<file path="src/rtl/lift_call_scheduler.sv">
// SCAN call scheduler and motion/door sequencer for a single lift car.
// Latches calls, picks the next target floor, drives motor and door commands, and times the door dwell.
module lift_call_scheduler #(
  parameter int FLOORS = 8,
  parameter int FW     = 3,
  parameter int DWELL  = 16
) (
  input  logic              i_clk,
  input  logic              i_rst,
  input  logic [FLOORS-1:0] i_call,
  input  logic [FW-1:0]     i_floor_pos,
  input  logic              i_at_floor,
  input  logic              i_door_closed,
  input  logic              i_stop,
  output logic              o_motor_up,
  output logic              o_motor_down,
  output logic              o_door_open,
  output logic              o_dir_up,
  output logic [FW-1:0]     o_target,
  output logic [FLOORS-1:0] o_pending,
  output logic              o_busy
);

  localparam int CW = $clog2(DWELL);
  localparam logic [CW-1:0] DWELL_LOAD = CW'(DWELL - 1);

  localparam logic [2:0] S_IDLE  = 3'd0;
  localparam logic [2:0] S_PLAN  = 3'd1;
  localparam logic [2:0] S_MOVE  = 3'd2;
  localparam logic [2:0] S_OPEN  = 3'd3;
  localparam logic [2:0] S_DWELL = 3'd4;
  localparam logic [2:0] S_CLOSE = 3'd5;
  localparam logic [2:0] S_HALT  = 3'd6;

  logic [2:0]        r_state;
  logic [2:0]        w_next;
  logic [FLOORS-1:0] r_pending;
  logic [FLOORS-1:0] w_pending_next;
  logic [FLOORS-1:0] w_pos_onehot;
  logic [FLOORS-1:0] w_call_mask;
  logic [FLOORS-1:0] w_clr;
  logic [FW-1:0]     r_target;
  logic [FW-1:0]     w_target_next;
  logic              r_dir_up;
  logic              w_dir_next;
  logic [CW-1:0]     r_dwell;
  logic              r_motor_up;
  logic              r_motor_down;
  logic              r_door_open;
  logic              r_busy;
  logic              w_pos_valid;
  logic              w_pos_hit;
  logic              w_call_here;
  logic              w_above_any;
  logic              w_below_any;
  logic [FW-1:0]     w_above_idx;
  logic [FW-1:0]     w_below_idx;

  // A floor index beyond the shaft selects no bit, so it can neither stop the car nor clear a call.
  assign w_pos_valid = (int'(i_floor_pos) < FLOORS);

  always_comb begin
    w_pos_onehot = '0;
    for (int i = 0; i < FLOORS; i++) begin
      if (w_pos_valid && (int'(i_floor_pos) == i)) w_pos_onehot[i] = 1'b1;
    end
  end

  assign w_pos_hit   = i_at_floor & (|(r_pending & w_pos_onehot));
  assign w_call_here = |(i_call & w_pos_onehot);

  // Nearest pending floor on each side: lowest one above, highest one below.
  always_comb begin
    w_above_any = 1'b0;
    w_above_idx = '0;
    w_below_any = 1'b0;
    w_below_idx = '0;
    for (int i = FLOORS - 1; i >= 0; i--) begin
      if (r_pending[i] && (i > int'(i_floor_pos))) begin
        w_above_any = 1'b1;
        w_above_idx = FW'(i);
      end
    end
    for (int i = 0; i < FLOORS; i++) begin
      if (r_pending[i] && (i < int'(i_floor_pos))) begin
        w_below_any = 1'b1;
        w_below_idx = FW'(i);
      end
    end
  end

  always_comb begin
    w_next        = r_state;
    w_target_next = r_target;
    w_dir_next    = r_dir_up;
    if (i_stop) begin
      w_next = S_HALT;
    end else begin
      case (r_state)
        S_IDLE: if (|r_pending) w_next = S_PLAN;
        S_PLAN: begin
          if (~|r_pending) begin
            w_next = S_IDLE;
          end else if (w_pos_hit) begin
            w_target_next = i_floor_pos;
            w_next        = S_OPEN;
          end else if (i_door_closed) begin
            w_next = S_MOVE;
            if (r_dir_up ? w_above_any : !w_below_any && w_above_any) begin
              w_dir_next    = 1'b1;
              w_target_next = w_above_idx;
            end else if (w_below_any) begin
              w_dir_next    = 1'b0;
              w_target_next = w_below_idx;
            end else begin
              // Only the current floor is pending but the car is not aligned: creep on in the current direction.
              w_target_next = i_floor_pos;
            end
          end
        end
        S_MOVE: begin
          if (w_pos_hit) begin
            w_target_next = i_floor_pos;
            w_next        = S_OPEN;
          end else if (!i_door_closed) begin
            w_next = S_HALT;
          end
        end
        S_OPEN:  w_next = S_DWELL;
        S_DWELL: if (!w_call_here && (r_dwell == '0)) w_next = S_CLOSE;
        S_CLOSE: if (i_door_closed) w_next = S_PLAN;
        S_HALT:  if (i_door_closed) w_next = S_PLAN;
        default: w_next = S_IDLE;
      endcase
    end
  end

  // A call for the open floor during dwell only extends the dwell; it is never latched.
  assign w_call_mask    = i_call & ~((r_state == S_DWELL) ? w_pos_onehot : '0);
  assign w_clr          = (r_state == S_OPEN) ? w_pos_onehot : '0;
  assign w_pending_next = (r_pending | w_call_mask) & ~w_clr;

  always_ff @(posedge i_clk) begin
    if (!i_rst) begin
      r_state      <= S_IDLE;
      r_pending    <= '0;
      r_target     <= '0;
      r_dir_up     <= 1'b1;
      r_dwell      <= '0;
      r_motor_up   <= 1'b0;
      r_motor_down <= 1'b0;
      r_door_open  <= 1'b0;
      r_busy       <= 1'b0;
    end else begin
      r_state      <= w_next;
      r_pending    <= w_pending_next;
      r_target     <= w_target_next;
      r_dir_up     <= w_dir_next;
      r_motor_up   <= (w_next == S_MOVE) && w_dir_next;
      r_motor_down <= (w_next == S_MOVE) && !w_dir_next;
      r_door_open  <= (w_next == S_OPEN) || (w_next == S_DWELL);
      r_busy       <= (w_next != S_IDLE);
      if ((r_state == S_OPEN) || ((r_state == S_DWELL) && w_call_here)) begin
        r_dwell <= DWELL_LOAD;
      end else if ((r_state == S_DWELL) && (r_dwell != '0)) begin
        r_dwell <= r_dwell - CW'(1);
      end
    end
  end

  assign o_motor_up   = r_motor_up;
  assign o_motor_down = r_motor_down;
  assign o_door_open  = r_door_open;
  assign o_dir_up     = r_dir_up;
  assign o_target     = r_target;
  assign o_pending    = r_pending;
  assign o_busy       = r_busy;

endmodule
</file>
<file path="config.mk">
export PLATFORM = ihp-sg13g2
export DESIGN_NAME = lift_call_scheduler
export DESIGN_NICKNAME = d
export VERILOG_FILES = /design/src/rtl/lift_call_scheduler.sv
export SDC_FILE = /design/constraint.sdc
export NUM_CORES = 1
export LEC_CHECK = 0
export ABC_AREA = 1
export CAP_MARGIN = 25
export CORE_AREA = 24 24 129 132
export DETAILED_ROUTE_END_ITERATION = 10
export DIE_AREA = 0 0 153 156
export DONT_BUFFER_PORTS = 1
export GPL_ROUTABILITY_DRIVEN = 0
export GPL_TIMING_DRIVEN = 0
export PLACE_DENSITY_LB_ADDON = 0.2
export SYNTH_ARGS = -nofsm -noshare
export SYNTH_HDL_FRONTEND = slang
export SYNTH_SLANG_ARGS = --single-unit
</file>
<file path="constraint.sdc">
create_clock -name i_clk -period 1.9 [get_ports i_clk]
set_clock_uncertainty 0.15 [all_clocks]
set_input_delay 0.38 -clock i_clk [delete_from_list [all_inputs] [get_ports i_clk]]
set_output_delay 0.38 -clock i_clk [all_outputs]
set_load 0.02 [all_outputs]
</file>
# Word level (Yosys, flattened, before mapping)
# Index checks and enable logic that the tools add are counted.
totals:
  output_inout_bits: 16
  reg_bits: 23
  input_bits: 16
op_classes:
  n_addsub: 1
  magnitude_cmp: 14
  n_mux: 64
  n_bitwise: 9
  eq_ne: 19
  n_reduce_logical: 37
op_table:
  columns: ["op", "count"]
  rows:
  - ["$mux 3", 27]
  - ["$and 8x8->8", 4]
  - ["$mux 1", 31]
  - ["$eq 3x3->1 const B", 8]
  - ["$reduce_or 8->1", 3]
  - ["$logic_and 1x1->1", 20]
  - ["$eq 3x2->1 const B", 6]
  - ["$pmux 3 s6", 1]
  - ["$mux 8", 2]
  - ["$not 8->8", 2]
  - ["$gt 3x3->1 const A", 4]
  - ["$lt 3x3->1 const A", 3]
  - ["$mux 4", 2]
  - ["$or 8x8->8", 1]
  - ["$eq 3x1->1 const B", 2]
  - ["$gt 2x3->1 const A", 2]
  - ["$logic_not 3->1", 2]
  - ["$lt 1x3->1 const A", 2]
  - ["$lt 2x3->1 const A", 2]
  - ["$pmux 3 s2", 1]
  - ["$reduce_and 5->1", 1]
  - ["$logic_not 4->1", 1]
  - ["$ne 2x2->1 const B", 2]
  - ["$reduce_bool 2->1", 2]
  - ["10 further kinds", 13]

# Longest topological paths before layout
# Gate-level depths: netlist of the first run.
logic_depth:
  depth_word: 20
  mapped_depth: 16
  depth_no_buf: 15

# Worst setup path before layout of the first run
# OpenSTA, ideal clock, no wires.
synth_path:
  kind: "input-to-reg"
  from: "in i_floor_pos[1]"
  to: "reg r_motor_down (netlist: o_motor_down)"
  required_ns: 1.620
  path_stages: 15
  path_buffers: 1
  path_slack_ns: 0.407
  t_arrival_ns: 1.213
  path_cell_list: "buf_8 > inv_2 > nand3_1 > inv_1 > nand2_1 > nand2_1 > nor2_1 > nand2_2 > nand2_2 > nor2_1 > nor2_1 > nand2_2 > nor2_2 > nand2_1 > nor3_1"
synth_via:
  elab_chain_len: 20
synth_lines:
  columns: ["item", "line", "rtl"]
  rows:
  - ["from (decl)", "11", "input logic [FW-1:0] i_floor_pos,"]
  - ["$lt 1x3->1", "85", "if (r_pending[i] && (i < int'(i_floor_pos))) begin"]
  - ["$logic_and 1x1->1", "85", null]
  - ["$mux 1 (7 in series)", "85", null]
  - ["$logic_not 1->1", "109", "if (r_dir_up ? w_above_any : !w_below_any && w_above_any) begin"]
  - ["$logic_and 1x1->1", "109", null]
  - ["$mux 1 (2 in series)", "109", null]
  - ["$mux 1", "107", "end else if (i_door_closed) begin"]
  - ["$mux 1", "104", "end else if (w_pos_hit) begin"]
  - ["$mux 1", "102", "if (~|r_pending) begin"]
  - ["$mux 1", "99", "case (r_state)"]
  - ["$mux 1", "96", "if (i_stop) begin"]
  - ["$logic_not 1->1", "160", "r_motor_down <= (w_next == S_MOVE) && !w_dir_next;"]
  - ["$logic_and 1x1->1 *", "160", null]
  - ["to (signal assigned)", "160", null]
  - ["to (decl)", "48", "logic r_motor_down;"]
# Mark *: on every way between the ends. The rest lies on a longest branch, timed or not.
# A chain may end at the register's enable or synchronous reset.

# Worst setup path in the final report of the first run
layout_path:
  from: "in i_floor_pos[0]"
  to: "reg r_target[1] (netlist: o_target[1])"
layout_via:
  elab_chain_len: 17
layout_lines:
  columns: ["item", "line", "rtl"]
  rows:
  - ["$lt 1x3->1", "85", null]
  - ["$logic_and 1x1->1", "85", null]
  - ["$mux 1 (7 in series)", "85", null]
  - ["$logic_not 1->1", "109", null]
  - ["$logic_and 1x1->1", "109", null]
  - ["$mux 1", "109", null]
  - ["$mux 3", "109", null]
  - ["$mux 3", "107", null]
  - ["$mux 3", "104", null]
  - ["$mux 3", "102", null]
  - ["$pmux 3 s2", "99", null]
  - ["to (signal assigned)", "157", "r_target <= w_target_next;"]
  - ["to (decl)", "42", "logic [FW-1:0] r_target;"]
# Several ways; a longest one is shown, not always the timed one. The select of a mux whose other input is x is not followed.

==> flow_summary.yaml, run 1 <==
outcome:
  status: "completed"
logic_synthesis:
  synth.avg_cell_area_um2: 12.4
  synth_xor_xnor_area_share_pct: 0.912
  synth_seq_cells: 23
  yosysWarningCount: 1
  muxShareOfSynthArea_pct: 0
  yosys.area_share.simple_pct: 39.6
  synth_cell_types: 27
  synth_compound_area_share_pct: 14.8
  synth_comb_area_leader: "simple AND/OR/NAND/NOR gates"
  synthCells: 257
  ys_seq_area_share_pct: 35.4
  syn-cell-area_um2: 3180
pwr:
  pwr-share-clk_pct: 18.2
  power_mw: 1.14
  p_comb_share_pct: 17.6
  p_leak_nw: 457
  worst_ir_drop_vdd_mv: 4.15
  p_int_uw: 874
  p_sw_uw: 267
  p_sw_share_pct: 23.4
  power_density_nw_per_um2: 328
  p_seq_share_pct: 64.2
final_layout:
  fillCellCount: 739
  final_nets: 310
  final_cell_mix: "nand2_1 (60), inv_1 (33), nor2_1 (26), dfrbpq_1 (23), tiehi (23)"
  final_cells: 293
  layout.cells.most_common: "nand2_1"
  area_delta_synth_final_pct: 9.34
  drive_above_1_share_pct: 13.0
  n_antenna_cell: 0
placement:
  port_buffers: 0
  dp.final_hpwl_um: 5780
  pre_cts_ws_ns: -0.0424
  dp.cells: 285
floorplanning:
  ioPinCount: 32
  die-area_um2: 23900
  rows: 27
  die_w_um: 153
  initial_utilization_pct: 29.8
  core_um2: 10700
  die_h_um: 156
  taps: 0
timing:
  worst_pin_slew_ns: 0.228
  hold_ws_ns: 0.105
  max_freq_mhz: 589
  period_share_pct: 89.3
  finalSetupViolations: 0
  fin_crit_ns: 1.70
  rsz0062_at_grt: "false"
  drv_fanout: 0
  maxSlewHeadroom_pct: 90.9
  hold_viol: 0
  fin_setup_tns_ns: 0
  setup_slack_ns: 0.203
  slew_violations: 0
hold_path:
  hold_path_class: "input pin to flop"
routing:
  wl_um: 6880
  routed-via-count: 1641
  route.detailed.drc: 0
  wl_per_cell_um: 23.5
  viasPerCell: 5.60
  drt_first_pass_iters: 4
  first_iter_violations: 105
  ant_nets: 0
worst_setup_path:
  end_kind: "flop"
  critPathArrivalTime_ns: 1.62
  crit_fanout: 8
  worst_ep_required_time_ns: 1.82
  critPathKind: "input pin to flop"
  crit_path_start_kind: "input pin"
clocking:
  clk_latency_ns: 0.19
  cts_sinks: 23
  cts.clk_slew.worst_paths_ns: 0.04
  hold_buffers: 0
  tritoncts: "built"
  htreeDepth: 2
  root_buffer: "buf_4"
  cts_buffer_depth: 2
  cts_inserted_buffers: 5
run:
  max_cap_violations: 0
global_route:
  grt_use_total_pct: 4.15
  antenna_found_initial: 0
  grt_overflow_total: 0
  grt_max_degree: 9
  grt_pass1_vias: 1643
  grt_first_pass_wirelength_um: 11000
## metal layers
| layer | wire (µm) | track usage (%) | share of wire, % | up-vias |
|---|---|---|---|---|
| Metal1 | - | - | - | 904 |
| Metal2 | 3750 | 10.5 | 55 | 716 |
| Metal3 | 3060 | 6.60 | 44 | 21 |
| Metal4 | 69 | 0 | 1.0 | 0 |
| Metal5 | 0 | 0 | 0 | - |
## power by group through the flow
stage	sequential [mW]	clock [mW]	combinational [mW]
floorplan	0.731	0	0.163
finish	0.733	0.207	0.201
CTS	0.734	0.223	0.201
detailed placement	0.743	0	0.199
global route	0.737	0.242	0.230
global placement	0.742	0	0.196
## critical path, stage by stage
cell and delay, ns:
buf_8 0.05, buf_1 0.18, nand3_1 0.17, buf_1 0.12
nor2_2 0.10, nor3_2 0.07, nand2_2 0.06, nand2_2 0.06
o21ai_1 0.11, nand2_2 0.08, nand2_2 0.04, nand2_1 0.05
nor2b_1 0.08, nor2_1 0.05
## final timing paths
kind                                      from  slack [ns]  cells past startpoint            to
worst max-delay path            i_floor_pos[0]        0.20                     14   o_target[1]
worst min-delay path                     i_rst        0.10                      1      o_dir_up
worst max register to register      r_state[0]        0.23                      9  o_motor_down
worst min register to register      r_dwell[3]        0.17                      2    r_dwell[3]
## cell type report
type	instances	area, µm²	share of cell area [%]
plain buffers	4	99.8	2.87
clock buffers	5	72.6	2.08
clock inverters	1	5.44	0.156
inverters	34	189	5.42
multi-input cells	195	1760	50.6
flip-flops and latches	23	1130	32.4
tie cells	23	167	4.79
repair buffers	8	59.9	1.72
## sequential cells by signal, summed over array words and instances, names as in the netlist
signal        cells
o_busy            1
o_dir_up          1
o_door_open       1
o_motor_down      1
o_motor_up        1
o_pending         8
o_target          3
r_dwell           4
r_state           3
## synth_stat cells (all sizes together)
master | instances | area, µm²
inv | 34 | 189
nand2 | 72 | 566
and2 | 3 | 27.2
tiehi | 1 | 7.26
and3 | 1 | 12.7
buf | 4 | 99.8
dfrbpq | 23 | 1130
nand2b | 10 | 102
nor2 | 33 | 265
a21oi | 18 | 174
xnor2 | 2 | 29.0
a22oi | 1 | 10.8
nor2b | 5 | 45.4
a221oi | 7 | 102
a21o | 1 | 12.7
nor4 | 3 | 32.7
o21ai | 19 | 172
nand3 | 9 | 81.6
nor3 | 11 | 129
## cell families (layout without fill, tap and decap cells)
group | count (synthesis) | after routing
xor+xnor | 2 | 2
buf+inv | 38 | 52
other cells | 1 | 23
compound gates | 46 | 46
simple gates | 147 | 147
flops | 23 | 23
## timing repair
| item | in CTS | in global routing |
|---|---|---|
| setup endpoints to repair | 0 | 4 |
| setup buffers | 0 | 2 |
| gates resized for setup | 0 | 1 |
## through the flow
step                area (µm²)  util (%)
floorplan                 3340         -
global placement          3340      31.3
detailed placement        3390      31.7
CTS                       3470      32.4
global route              3480      32.6
finish                    3480      32.6
No activity file was read; power rests on OpenSTA's default activity.
==> run 2: changes to the inputs <==
--- a/config.mk
+++ b/config.mk
@@ -6,6 +6,7 @@
 export NUM_CORES = 1
 export LEC_CHECK = 0
 export ABC_AREA = 1
+export ABC_CLOCK_PERIOD_IN_PS = 1800
 export CAP_MARGIN = 25
 export CORE_AREA = 24 24 129 132
 export DETAILED_ROUTE_END_ITERATION = 10
==> constraint.sdc (replaced) <==
create_clock -name i_clk -period 1.8 [get_ports i_clk]
set_clock_uncertainty 0.15 [all_clocks]
set_input_delay 0.36 -clock i_clk [delete_from_list [all_inputs] [get_ports i_clk]]
set_output_delay 0.36 -clock i_clk [all_outputs]
set_load 0.02 [all_outputs]
==> run 2 against run 1 <==
Via count rose by 1.2%. Sequential power rose by 5.6%. Flip-flop and latch count did not move. First-iteration DRC count fell by 9.5%. Hold slack got worse by 0.020 ns. Combinational power rose by 6%. Final area rose by 0.52%. Die area did not move. Power rose by 5.7%. Routed wire length rose by 0.26%. Clock power rose by 6%. Critical endpoint unchanged.
==> flow_summary.yaml, run 2 (synthesized netlist as in run 1, its figures left out) <==
worst_setup_path:
  crit_path_start_kind: "input pin"
  slowest_stage: "buf_1"
  max_stage_delay_ns: 0.17
  critPathArrivalTime_ns: 1.57
  critPathKind: "input pin to flop"
  crit_fanout: 8
  worst_ep_required_time_ns: 1.72
  path_cells: "buf_16 > buf_1 > nand3_1 > buf_1 > nor2_2 > nor3_2 > nand2_2 > nand2_2 > o21ai_1 > nand2_2 > nand2_2 > nand2_1 > nor2b_1 > nor2_1"
  end_kind: "flop"
  timing.critical_path.mode_cell: "nand2_2"
timing:
  slew_violations: 0
  maxSlewHeadroom_pct: 90.9
  max_freq_mhz: 607
  hold_viol: 0
  period_share_pct: 91.5
  worst_pin_slew_ns: 0.228
  finalSetupViolations: 0
  drv_fanout: 0
  fin_crit_ns: 1.65
  rsz0062_at_grt: "false"
placement:
  place_area_um2: 3390
  dp.final_hpwl_um: 5780
  port_buffers: 0
  dp.cells: 285
floorplanning:
  die_h_um: 156
  rows: 27
  die-area_um2: 23900
  taps: 0
  core_um2: 10700
  initial_utilization_pct: 29.8
  die_w_um: 153
  ioPinCount: 32
routing:
  route.detailed.drc: 0
  first_iter_violations: 95
  wl_um: 6900
  ant_nets: 0
  wl_per_cell_um: 23.4
  drt_first_pass_iters: 4
  routed-via-count: 1661
  viasPerCell: 5.63
outcome:
  status: "completed"
global_route:
  grt_max_degree: 9
  grt_overflow_total: 0
  grt_first_pass_wirelength_um: 11000
  grt_use_total_pct: 4.15
  antenna_found_initial: 0
  grt_pass1_vias: 1643
final_layout:
  n_antenna_cell: 0
  fillCellCount: 739
  area_delta_synth_final_pct: 9.91
  layout.cells.most_common: "nand2_1"
  final_nets: 312
  final_cell_mix: "nand2_1 (60), inv_1 (33), nor2_1 (26), dfrbpq_1 (23), tiehi (23)"
  design_area_um2: 3500
  drive_above_1_share_pct: 13.6
  final_cells: 295
  largest_register_ffs: 8
clocking:
  cts_sinks: 23
  hold_buffers: 0
  cts_buffer_depth: 2
  root_buffer: "buf_4"
  clk_latency_ns: 0.19
  cts.clk_slew.worst_paths_ns: 0.04
  cts_inserted_buffers: 5
  tritoncts: "built"
  htreeDepth: 2
run:
  max_cap_violations: 0
pwr:
  worst_ir_drop_vdd_mv: 4.37
  p_sw_share_pct: 23.4
  p_int_uw: 924
  pwr-share-clk_pct: 18.1
  p_comb_share_pct: 17.7
  power_density_nw_per_um2: 345
  p_sw_uw: 282
  p_seq_share_pct: 64.1
  p_leak_nw: 455
hold_path:
  hold_path_class: "input pin to flop"
## run 2: cell types whose count changed in the layout (fill, tap and decap cells not counted), sizes merged
cell,change
buf,+2
## run 2: per-stage QoR
stage,hold WS [ns],util (%),setup WS [ns],power [mW],TNS [ns]
6_report,0.0846,32.8,0.154,1.21,0
3_3_place_gp,0.150,31.3,0.0938,0.990,0
3_5_place_dp,0.158,31.7,-0.122,0.995,-0.544
5_1_grt,0.0722,32.8,0.000834,1.28,0
4_1_cts,0.0740,32.4,0.0785,1.22,0
2_1_floorplan,0.133,-,0.327,0.943,0
## run 2: layout make-up
class                      instances  area (µm²)  share of cell area [%]
multi-input combinational        195        1760                    50.3
sequential                        23        1130                    32.2
inverter                          34         189                    5.39
tie                               23         167                    4.77
buffer                             4        99.8                    2.85
timing repair buffer              10        78.0                    2.23
clock buffer                       5        72.6                    2.07
clock inverter                     1        5.44                   0.156
## run 2: path summary, 6_finish.rpt
check             slack, ns           end           start  cells past startpoint
hold reg to reg        0.17    r_dwell[3]      r_dwell[3]                      2
setup reg to reg       0.21  o_motor_down      r_state[0]                      9
hold / removal         0.08      o_dir_up           i_rst                      1
setup / recovery       0.15   o_target[1]  i_floor_pos[2]                     14
## run 2: worst max-delay path: cells and delay by family
family          cells  cell delay [ns]
compound gates      1             0.11
buf+inv             3             0.34
simple gates       10             0.75
## run 2: power by group through the flow
| stage | logic (mW) | registers [mW] | clock network, mW |
|---|---|---|---|
| 6_report | 0.214 | 0.774 | 0.219 |
| 5_1_grt | 0.244 | 0.778 | 0.256 |
| 4_1_cts | 0.212 | 0.775 | 0.236 |
| 3_5_place_dp | 0.211 | 0.784 | 0 |
| 3_3_place_gp | 0.207 | 0.784 | 0 |
| 2_1_floorplan | 0.172 | 0.772 | 0 |
## run 2: routing by layer
layer / GRT usage (%) / wire length [µm]
Metal2: 10.5 / 3730
Metal3: 6.60 / 3060
Metal5: 0 / 0
Metal4: 0 / 110
## run 2: timing repair
action | CTS | global route
hold endpoints to repair | 0 | 0
resized for setup | 0 | 3
setup buffers | 0 | 4
setup endpoints to repair | 0 | 6
==> run 3: changes to the inputs <==
--- a/config.mk
+++ b/config.mk
@@ -15,6 +15,7 @@
 export GPL_ROUTABILITY_DRIVEN = 0
 export GPL_TIMING_DRIVEN = 0
 export PLACE_DENSITY_LB_ADDON = 0.2
+export REMOVE_ABC_BUFFERS = 1
 export SYNTH_ARGS = -nofsm -noshare
 export SYNTH_HDL_FRONTEND = slang
 export SYNTH_SLANG_ARGS = --single-unit
==> run 3 against run 2 <==
Hold slack better by 0.0011 ns. Critical path depth fell by 5. Final area down 4.2%.
==> flow_summary.yaml, run 3 (synthesized netlist as in run 1, its figures left out) <==
outcome:
  status: "completed"
final_layout:
  layout.cells.most_common: "nand2_1"
  final_nets: 302
  drive_above_1_share_pct: 12.3
  area_delta_synth_final_pct: 5.30
  n_antenna_cell: 0
  largest_register_ffs: 8
  final_cell_mix: "nand2_1 (60), inv_1 (33), nor2_1 (26), dfrbpq_1 (23), tiehi (23)"
timing:
  fin_setup_tns_ns: 0
  hold_ws_ns: 0.0857
  slew_violations: 0
  maxSlewHeadroom_pct: 91.0
  worst_pin_slew_ns: 0.227
  fin_crit_ns: 1.61
  rsz0062_at_grt: "false"
  drv_fanout: 0
  period_share_pct: 89.4
  max_freq_mhz: 622
  finalSetupViolations: 0
  hold_viol: 0
run:
  max_cap_violations: 0
global_route:
  grt_use_total_pct: 4.09
  grt_pass1_vias: 1702
  grt_max_degree: 13
  antenna_found_initial: 0
  grt_first_pass_wirelength_um: 10900
  grt_overflow_total: 0
clocking:
  tritoncts: "built"
  cts_setup_buffers: 0
  hold_buffers: 0
  root_buffer: "buf_4"
  clk_latency_ns: 0.21
  cts_buffer_depth: 2
  cts.clk_slew.worst_paths_ns: 0.06
  htreeDepth: 2
  ctsResizeCount: 0
  cts_sinks: 23
  cts_inserted_buffers: 5
routing:
  viasPerCell: 5.66
  wl_per_cell_um: 24.5
  route.detailed.drc: 0
  routed-via-count: 1612
  wl_um: 6970
  drt_first_pass_iters: 4
  first_iter_violations: 65
  ant_nets: 0
floorplanning:
  die_w_um: 153
  rows: 27
  ioPinCount: 32
  core_um2: 10700
  die_h_um: 156
  taps: 0
  initial_utilization_pct: 29.8
  die-area_um2: 23900
hold_path:
  hold_path_class: "input pin to flop"
worst_setup_path:
  max_stage_delay_ns: 0.25
  regToRegSetupSlack_ns: 0.19
  crit_fanout: 8
  slowest_stage: "dfrbpq_1"
  critPathArrivalTime_ns: 1.52
  end_kind: "flop"
  path_cells: "nor2_1 > nand2_1 > buf_2 > inv_1 > nor4_1 > o21ai_1 > nor2_2 > nand2_1 > nor3_1"
  crit_path_start_kind: "flop"
  worst_ep_required_time_ns: 1.71
  critPathKind: "flop to flop"
  timing.critical_path.mode_cell: "nand2_1"
pwr:
  power_density_nw_per_um2: 359
  power_mw: 1.20
  p_leak_nw: 460
  worst_ir_drop_vdd_mv: 2.84
placement:
  port_buffers: 0
  dp.final_hpwl_um: 5780
[run 3: changes by cell type in the layout (fill, tap and decap cells not counted)]
cell,before,now
buf_1,8,3
buf_2,3,1
buf_8,2,0
buf_16,1,0
[run 3: worst max-delay path: cells and delay by family, from the launching register on]
family	cells	cell delay (ns)
compound gates	1	0.14
buf+inv	2	0.27
flops	1	0.25
simple gates	6	0.66
[run 3: layout make-up]
| cell class | count | area, µm² |
|---|---|---|
| Clock inverter | 1 | 5.44 |
| Sequential cell | 23 | 1130 |
| Multi-Input combinational cell | 195 | 1760 |
| Inverter | 34 | 189 |
| Tie cell | 23 | 167 |
| Timing Repair Buffer | 4 | 30.8 |
| Clock buffer | 5 | 72.6 |
| Fill cell | 764 | 7330 |
[run 3: path summary, 6_finish.rpt]
check | depth (start not counted) | startpoint | to
worst min register to register | 2 | r_dwell[3] | r_dwell[3]
worst max register to register | 9 | r_state[0] | o_motor_down
worst min-delay path | 1 | i_rst | o_dir_up
worst max-delay path | 9 | r_state[0] | o_motor_down
[run 3: through the flow]
stage                     cell area [µm²]  util (%)  std cells  setup slack (ns)
after floorplan                      3240         -        275             0.380
after global placement               3240      30.4        275             0.142
after detailed placement             3270      30.6        279             0.115
after CTS                            3350      31.4        285            0.0767
after global routing                 3350      31.4        285            0.0114
final                                3350      31.4        285             0.192
[run 3: report_power, final]
| part | internal (mW) | switching, mW |
|---|---|---|
| sequential | 0.733 | 0.0378 |
| clock | 0.105 | 0.131 |
| combinational | 0.0751 | 0.122 |
| total | 0.913 | 0.291 |
[run 3: layer usage]
layer	routed length, µm	share of wire, %	GRT usage (%)	vias to the layer above
Metal5	0	0	0	-
Metal4	157	2.3	0.174	0
Metal3	3120	45	6.60	23
Metal2	3690	53	10.0	712
Metal1	-	-	-	877
